===== config.mk =====
export PLATFORM = ihp-sg13g2
export DESIGN_NAME = gray_step_decoder
export DESIGN_NICKNAME = d
export VERILOG_FILES = /design/src/rtl/gray_step_decoder_pkg.sv /design/src/rtl/gray_step_decoder_byte_pack.sv /design/src/rtl/gray_step_decoder.sv
export SDC_FILE = /design/constraint.sdc
export NUM_CORES = 1
export LEC_CHECK = 0
export BUFFER_PORTS_ARGS = -buffer_cell sg13g2_buf_2
export CORE_MARGIN = 24
export CORE_UTILIZATION = 57
export DETAILED_ROUTE_END_ITERATION = 12
export PLACE_DENSITY = 0.86
export SLEW_MARGIN = 5
export SYNTH_ARGS = -nofsm -noshare
export SYNTH_HDL_FRONTEND = slang
export SYNTH_SLANG_ARGS = --single-unit

===== constraint.sdc =====
create_clock -name clk -period 1.65 [get_ports clk]
set_input_delay 0.165 -clock clk [delete_from_list [all_inputs] [get_ports clk]]
set_output_delay 0.165 -clock clk [all_outputs]
set_load 0.01 [all_outputs]

===== src/rtl/gray_step_decoder_pkg.sv =====
// Shared definitions for the gray step decoder slice.
// Holds the code width, the encoder's state codes, the decoder FSM state
// enumeration and the default lock threshold.
package gray_step_decoder_pkg;

  localparam int CODE_W       = 2;
  localparam int LOCK_CNT_DEF = 4;

  typedef logic [CODE_W-1:0] code_t;

  // Upstream step encoder state codes; it comes out of reset at ENC_S0.
  localparam code_t ENC_S0 = 2'b00;
  localparam code_t ENC_S1 = 2'b01;
  localparam code_t ENC_S2 = 2'b11;
  localparam code_t ENC_S3 = 2'b10;

  typedef enum logic [1:0] {
    ST_HUNT,
    ST_TRACK,
    ST_LOCKED
  } gsd_state_e;

  // Exactly one flipped code bit is a legal step; bit 1 flipping encodes a 1.
  function automatic logic diff_legal(input code_t diff);
    return diff[1] ^ diff[0];
  endfunction

endpackage


===== src/rtl/gray_step_decoder_byte_pack.sv =====
// gsd_byte_pack: assembles decoded bits LSB-first into bytes.
// Ports:
//   clk, rst      clock and synchronous active-low reset
//   bit_stb       a decoded bit is presented this cycle
//   bit_in        the decoded bit
//   clear         discard the partial byte (takes priority over bit_stb)
//   byte_valid    one-cycle pulse, registered alongside the 8th bit
//   byte_out      last completed byte, held until the next one completes
module gsd_byte_pack (
  input  logic       clk,
  input  logic       rst,
  input  logic       bit_stb,
  input  logic       bit_in,
  input  logic       clear,
  output logic       byte_valid,
  output logic [7:0] byte_out
);

  logic [7:0] acc_q, acc_d;
  logic [2:0] cnt_q, cnt_d;
  logic [7:0] byte_out_q, byte_out_d;
  logic       byte_valid_q, byte_valid_d;

  always_comb begin
    acc_d        = acc_q;
    cnt_d        = cnt_q;
    byte_out_d   = byte_out_q;
    byte_valid_d = 1'b0;
    if (clear) begin
      acc_d = '0;
      cnt_d = '0;
    end else if (bit_stb) begin
      if (cnt_q == 3'd7) begin
        byte_out_d   = {bit_in, acc_q[6:0]};
        byte_valid_d = 1'b1;
        acc_d        = '0;
        cnt_d        = '0;
      end else begin
        acc_d[cnt_q] = bit_in;
        cnt_d        = cnt_q + 3'd1;
      end
    end
  end

  always_ff @(posedge clk) begin
    if (!rst) begin
      acc_q        <= '0;
      cnt_q        <= '0;
      byte_out_q   <= '0;
      byte_valid_q <= 1'b0;
    end else begin
      acc_q        <= acc_d;
      cnt_q        <= cnt_d;
      byte_out_q   <= byte_out_d;
      byte_valid_q <= byte_valid_d;
    end
  end

  assign byte_valid = byte_valid_q;
  assign byte_out   = byte_out_q;

endmodule


===== src/rtl/gray_step_decoder.sv =====
// gray_step_decoder: decodes a 2-bit step-code stream into bits and bytes.
// A single-bit change between consecutive accepted codes is a data bit
// (bit 0 flipping -> 0, bit 1 flipping -> 1); anything else is an error
// that drops the decoder back to HUNT.
// Ports:
//   clk, rst             clock and synchronous active-low reset
//   in_valid, in_code    sampled code from the upstream encoder
//   bit_valid, bit_out   decoded bit pulse (registered)
//   byte_valid, byte_out assembled byte, LSB-first
//   err, err_cnt         illegal-transition pulse and saturating count
//   locked               FSM is in LOCKED
module gray_step_decoder
  import gray_step_decoder_pkg::*;
#(
  parameter int LOCK_CNT = LOCK_CNT_DEF,
  parameter int ERR_W    = 8
) (
  input  logic              clk,
  input  logic              rst,
  input  logic              in_valid,
  input  logic [CODE_W-1:0] in_code,
  output logic              bit_valid,
  output logic              bit_out,
  output logic              byte_valid,
  output logic [7:0]        byte_out,
  output logic              err,
  output logic [ERR_W-1:0]  err_cnt,
  output logic              locked
);

  localparam int LC_W = (LOCK_CNT > 1) ? $clog2(LOCK_CNT) : 1;

  gsd_state_e        state_q, state_d;
  code_t             prev_q, prev_d;
  logic [LC_W-1:0]   lock_cnt_q, lock_cnt_d;
  logic [ERR_W-1:0]  err_cnt_q, err_cnt_d;
  logic              bit_valid_q, bit_valid_d;
  logic              bit_out_q, bit_out_d;
  logic              err_q, err_d;
  logic              pack_clear;
  code_t             diff;

  assign diff = prev_q ^ in_code;

  always_comb begin
    state_d     = state_q;
    prev_d      = prev_q;
    lock_cnt_d  = lock_cnt_q;
    err_cnt_d   = err_cnt_q;
    bit_valid_d = 1'b0;
    bit_out_d   = 1'b0;
    err_d       = 1'b0;
    pack_clear  = 1'b0;
    if (in_valid) begin
      unique case (state_q)
        ST_HUNT: begin
          prev_d  = in_code;
          state_d = ST_TRACK;
        end
        ST_TRACK, ST_LOCKED: begin
          prev_d = in_code;
          if (diff_legal(diff)) begin
            bit_valid_d = 1'b1;
            bit_out_d   = diff[1];
            if (state_q == ST_TRACK) begin
              if (lock_cnt_q == LC_W'(LOCK_CNT - 1)) begin
                state_d    = ST_LOCKED;
                lock_cnt_d = '0;
              end else begin
                lock_cnt_d = lock_cnt_q + LC_W'(1);
              end
            end
          end else begin
            err_d      = 1'b1;
            pack_clear = 1'b1;
            lock_cnt_d = '0;
            state_d    = ST_HUNT;
            if (err_cnt_q != '1) err_cnt_d = err_cnt_q + ERR_W'(1);
          end
        end
        default: state_d = ST_HUNT;
      endcase
    end
  end

  always_ff @(posedge clk) begin
    if (!rst) begin
      state_q     <= ST_TRACK;
      prev_q      <= ENC_S0;
      lock_cnt_q  <= '0;
      err_cnt_q   <= '0;
      bit_valid_q <= 1'b0;
      bit_out_q   <= 1'b0;
      err_q       <= 1'b0;
    end else begin
      state_q     <= state_d;
      prev_q      <= prev_d;
      lock_cnt_q  <= lock_cnt_d;
      err_cnt_q   <= err_cnt_d;
      bit_valid_q <= bit_valid_d;
      bit_out_q   <= bit_out_d;
      err_q       <= err_d;
    end
  end

  // Fed the unregistered strobe so byte_valid lands with the 8th bit_valid.
  gsd_byte_pack u_byte_pack (
    .clk        (clk),
    .rst        (rst),
    .bit_stb    (bit_valid_d),
    .bit_in     (bit_out_d),
    .clear      (pack_clear),
    .byte_valid (byte_valid),
    .byte_out   (byte_out)
  );

  assign bit_valid = bit_valid_q;
  assign bit_out   = bit_out_q;
  assign err       = err_q;
  assign err_cnt   = err_cnt_q;
  assign locked    = (state_q == ST_LOCKED);

endmodule

# Word-level counts from Yosys, hierarchy flattened
# Index checks and enable logic that the tools add are counted.
dict set report word_totals {
  romBits 0
  latch_bits 0
  ramBits 0
  regBits 37
  word_cells 63
  n_memories 0
  in_bits 5
}
dict set report op_classes {
  n_eq_ne 8
  n_mux 22
  multipliers 0
  n_bitwise 6
  div 0
  n_reduce_logical 11
  addsub 3
  shift 0
  n_lt_le_gt_ge 2
}
# operator n
set ops {}
lappend ops {{$mux W2} 6}
lappend ops {{$mux W1} 11}
lappend ops {{$reduce_and A3 Y1} 3}
lappend ops {{$add A8 B1 Y8 const B} 1}
lappend ops {{$bwmux W8} 1}
lappend ops {{$mux W8} 1}
lappend ops {{$ne A8 B8 Y1 const B} 1}
lappend ops {{$ne A3 B3 Y1 const B} 2}
lappend ops {{$reduce_or A3 Y1} 2}
lappend ops {{$eq A2 B2 Y1 const B} 2}
lappend ops {{$lt A3 B4 Y1 const B} 1}
lappend ops {{$not A1 Y1} 4}
lappend ops {{$pmux W2 S2} 1}
lappend ops {{$reduce_and A4 Y1} 1}
lappend ops {{$reduce_or A2 Y1} 2}
lappend ops {{$add A3 B1 Y3 const B} 1}
lappend ops {{$demux W1 S3} 1}
lappend ops {{$eq A3 B3 Y1 const B} 1}
lappend ops {{$ge A3 B1 Y1 const B} 1}
lappend ops {{$mux W3} 1}
lappend ops {{$add A2 B1 Y2 const B} 1}
lappend ops {{$eq A2 B1 Y1 const B} 1}
lappend ops {{$logic_not A2 Y1} 1}
lappend ops {{$ne A2 B1 Y1 const B} 1}
lappend ops {{4 further kinds} 4}

# Logic depth before layout (Yosys ltp)
dict set report depth {
  word_depth 7
  depth_mapped 6
  depth_no_buf 4
}

# Cells and area by module
# A second synthesis with hierarchy kept.
dict set report unflattened {
  hier_cells 210
  area_unflattened_um2 3470.8
}
# module area_per_inst_um2 seq_area_each_um2 cells_each n_inst
set by_module_without_submodules {}
lappend by_module_without_submodules {gsd_byte_pack 1741.7 930.8 102 1}
lappend by_module_without_submodules {gray_step_decoder 1729.1 832.8 108 1}

# Worst setup path before layout
# No wires, ideal clock.
dict set report synth_path {
  kind {reg2reg}
  startpoint {register state_q[0]}
  endpoint {register u_byte_pack.byte_out_q[7] (netlist: u_byte_pack.byte_out[7])}
  required_time_ns 1.528
  arrival_ns 1.118
  slack_ns 0.410
  path_stages_with_launch 6
  n_path_buf 1
  period_less_slack_ns 1.240
  setup_time_ns 0.122
  cell_sequence {dfrbpq_1 -> buf_8 -> xor2_1 -> nand3_1 -> nor3_2 -> mux2_1}
}
dict set report synth_via {
  elab_chain_len 6
  elab_cells_between_ends 11
}
# element line
set synth_lines {}
lappend synth_lines {{start: declaration} gray_step_decoder.sv:33} ;# gsd_state_e state_q, state_d;
lappend synth_lines {{start signal: assignment} gray_step_decoder.sv:96} ;# state_q <= state_d;
lappend synth_lines {{$eq A2 B2 Y1 / $eq A2 B1 Y1 (equally long branches)} gray_step_decoder.sv:55} ;# unique case (state_q)
lappend synth_lines {{$reduce_or A2 Y1 (*)} -}
lappend synth_lines {{$mux W1 (2 in a row)} -}
lappend synth_lines {{$not A1 Y1 (no source line)} -}
lappend synth_lines {{$reduce_and A3 Y1 (no source line)} -}
lappend synth_lines {{end signal: assignment} gray_step_decoder_byte_pack.sv:54} ;# byte_out_q <= byte_out_d;
lappend synth_lines {{end: declaration} gray_step_decoder_byte_pack.sv:21} ;# logic [7:0] byte_out_q, byte_out_d;
# Every way passes the cells marked *; elsewhere a longest branch is shown, timed or not.
# A chain may end at the register's enable or synchronous reset.

# Worst setup path in the final report
dict set report layout_path {
  startpoint {register state_q[1]}
  endpoint {register u_byte_pack.byte_out_q[2] (netlist: u_byte_pack.byte_out[2])}
}
dict set report layout_via {
  elab_chain_len 6
  elab_cells_between_ends 9
}
# element line
set layout_lines {}
lappend layout_lines {{$eq A2 B2 Y1 / $eq A2 B1 Y1 (equally long branches)} gray_step_decoder.sv:55}
lappend layout_lines {{$reduce_or A2 Y1 (*)} -}
lappend layout_lines {{$mux W1 (2 in a row)} -}
lappend layout_lines {{$not A1 Y1 (no source line)} -}
lappend layout_lines {{$reduce_and A3 Y1 (no source line) (*)} -}
# Marks and branches as above.

==> impl_metrics.ini <==
[grt]
grt_max_degree = 9
grt.total_usage = 0.05334
grt_pass1_wl_um = 9547
antenna_found_initial = 0
overflow = 0
grt_pass1_vias = 1622

[logic_synthesis]
synth_area_leaders = dfrbpq_1 50%, mux2_1 7.7%, and2_1 6.2%, o21ai_1 4.4%, a21oi_1 4.1%
synth_top_area_share = 0.5013
seq_area_frac_synth = 0.5013
yosys_warnings = 1
yosysUniqueCellTypes = 27
synthCells = 210
ys_ff_latch = 36
avgSynthCellArea_um2 = 16.75
synth_area_um2 = 3518
yosysTopAreaCell = dfrbpq_1

[die]
die_x_um = 126.6
row_count = 20
start_util = 0.5948
die_area_um2 = 16020
die_height_um = 126.6
core_um2 = 5915
tapCellCount = 0
io_pins = 26

[sta]
report.final.hold_viol_count = 0
min_period_ns = 1.447
skew_ns = 0.003847
fanout_violations = 0
maxSlewViolCount = 0
relSlewSlack = 0.8744
tns_ns = 0
setup_ws_ns = 0.2029
setup-violations-final = 0
tightestPinTransition_ns = 0.3150
fin_crit_sh = 0.8770
rsz0062_at_grt = no
fmax_mhz = 691.0

[clocking]
cts.sinks = 36
cts_tree = built
cts_hold_buffers = 0
cts_setup_buffers = 0
clk_latency_ns = 0.22
clk_pin_slew_ns = 0.04
clk_path_buf_depth = 2
htree_levels = 3
root_buffer = buf_4
numCtsBuffers = 9
post_cts_resized = 0

[power_and_ir_drop]
leakagePower_nw = 125.7
ir_worst_vdd_mv = 7.684
power_density_nw_per_um2 = 427.2

[flow_run]
maxCapViolCount = 0

[detailed_routing]
dr.pass1.iters = 4
vias = 1624
post-route-drc-count = 0
drt_wl_total_um = 5878
routedWlPerCell_um = 20.48
drtIter0Drc = 166
routed_via_density = 5.659
ant_nets = 0

[cells_and_area]
nNetsFinal = 290
area_delta_synth_final_pct = 18.46
n_antenna_cell = 0
stdcell_area_um2 = 4168
layout.cells.non_filler = 287
layout-drive-gt1-share = 0.1289

[place]
placed_cell_area_um2 = 4015
place_hpwl_um = 4458
portBuffers = 25
numPlacedInstances = 274
place_worst_setup_slack_ns = 0.2110
gp_congestion = 0.4760

[min_path]
min_path_type = input port to flip-flop

[critical_path]
cp-start-kind = flip-flop
cp_data_required_time_ns = 1.75
cp_max_fo = 8
crit_type = flip-flop to flip-flop
end_kind = flip-flop
arrival_ns = 1.55

[run_status]
outcome = completed
==> cell type report <==
type | instances | area, um2
fill | 297 | 1747
clock buffer | 9 | 130.6
multi-input combinational | 148 | 1571
timing repair buffer | 42 | 353.8
tie | 36 | 261.3
clock inverter | 4 | 21.77
sequential | 36 | 1764
inverter | 12 | 65.32
==> layout by cell type (no fill, tap or decap) <==
master,n
a22oi_1,5
a21o_1,1
a221oi_1,3
buf_1,15
buf_2,27
buf_4,9
mux2_1,15
and4_1,2
a21oi_1,16
nand3_1,6
or4_1,2
nand2b_1,2
nand4_1,6
xor2_1,4
nand2_1,11
nor3_1,8
nor2b_1,2
tiehi,36
o21ai_1,17
xnor2_1,3
nor3_2,1
nor2_1,10
and3_1,1
and2_1,24
nand3b_1,2
dfrbpq_1,36
inv_1,16
nor4_1,7
==> critical path: stages, from the launching register on <==
cell	delay [ns]
dfrbpq_1	0.26
xor2_1	0.28
nand3_1	0.26
nor3_2	0.16
buf_2	0.19
mux2_1	0.19
==> cell usage after synthesis <==
master	number
mux2_1	15
a22oi_1	5
a21oi_1	16
nand4_1	6
tiehi	1
buf_1	12
nor2b_1	2
inv_1	12
nand3_1	6
nand2_1	11
o21ai_1	17
nand2b_1	2
nor3_2	1
and3_1	1
nor4_1	7
nand3b_1	2
xnor2_1	3
nor3_1	8
dfrbpq_1	36
a21o_1	1
a221oi_1	3
or4_1	2
and2_1	24
and4_1	2
nor2_1	10
xor2_1	4
buf_8	1
==> registers in the layout (all words and copies together) (netlist names) <==
name / count
lock_cnt_q: 2
u_byte_pack.acc_q: 7
u_byte_pack.cnt_q: 3
bit_out: 1
state_q: 2
prev_q: 2
u_byte_pack.byte_valid: 1
bit_valid: 1
u_byte_pack.byte_out: 8
err: 1
err_cnt: 8
==> kinds of logic (layout without fill, tap and decap cells) <==
logic type             count (synthesis)  count (layout)  share of synthesized area
AO/OA/AOI/OAI                         42              42                     0.1165
buffers and inverters                 25              67                    0.05003
other                                  1              36                   0.002063
multiplexers                          15              15                    0.07736
AND/OR/NAND/NOR                       84              84                     0.2238
XOR/XNOR                               7               7                    0.02888
flip-flops                            36              36                     0.5013
==> through the flow <==
stage	total power [mW]	utilization	hold WS, ns
after CTS	1.791	0.7046	0.2069
after floorplan	1.344	-	0.2795
after global placement	1.380	0.6788	0.3029
after detailed placement	1.385	0.6788	0.2946
after global routing	1.855	0.7046	0.2070
final	1.781	0.7046	0.2132
==> worst paths after layout <==
| check | start | end | slack, ns | cells after the start |
|---|---|---|---|---|
| min | in_valid | bit_out | 0.21 | 3 |
| min reg2reg | u_byte_pack.acc_q[3] | u_byte_pack.acc_q[3] | 0.31 | 2 |
| max reg2reg | state_q[1] | u_byte_pack.byte_out[2] | 0.20 | 5 |
| max | state_q[1] | u_byte_pack.byte_out[2] | 0.20 | 5 |
==> layer usage <==
| metal | track usage | wire length, um | vias to the layer above |
|---|---|---|---|
| Metal1 | - | - | 880 |
| Metal2 | 0.1430 | 3153 | 695 |
| Metal3 | 0.07816 | 2415 | 45 |
| Metal4 | 0 | 290 | 4 |
| Metal5 | 0 | 19 | - |
==> power breakdown <==
part           internal, mW  switching (mW)
Sequential             1.21          0.0148
Clock                 0.207           0.200
Combinational        0.0500           0.102
(Power assumes the default switching activity.)
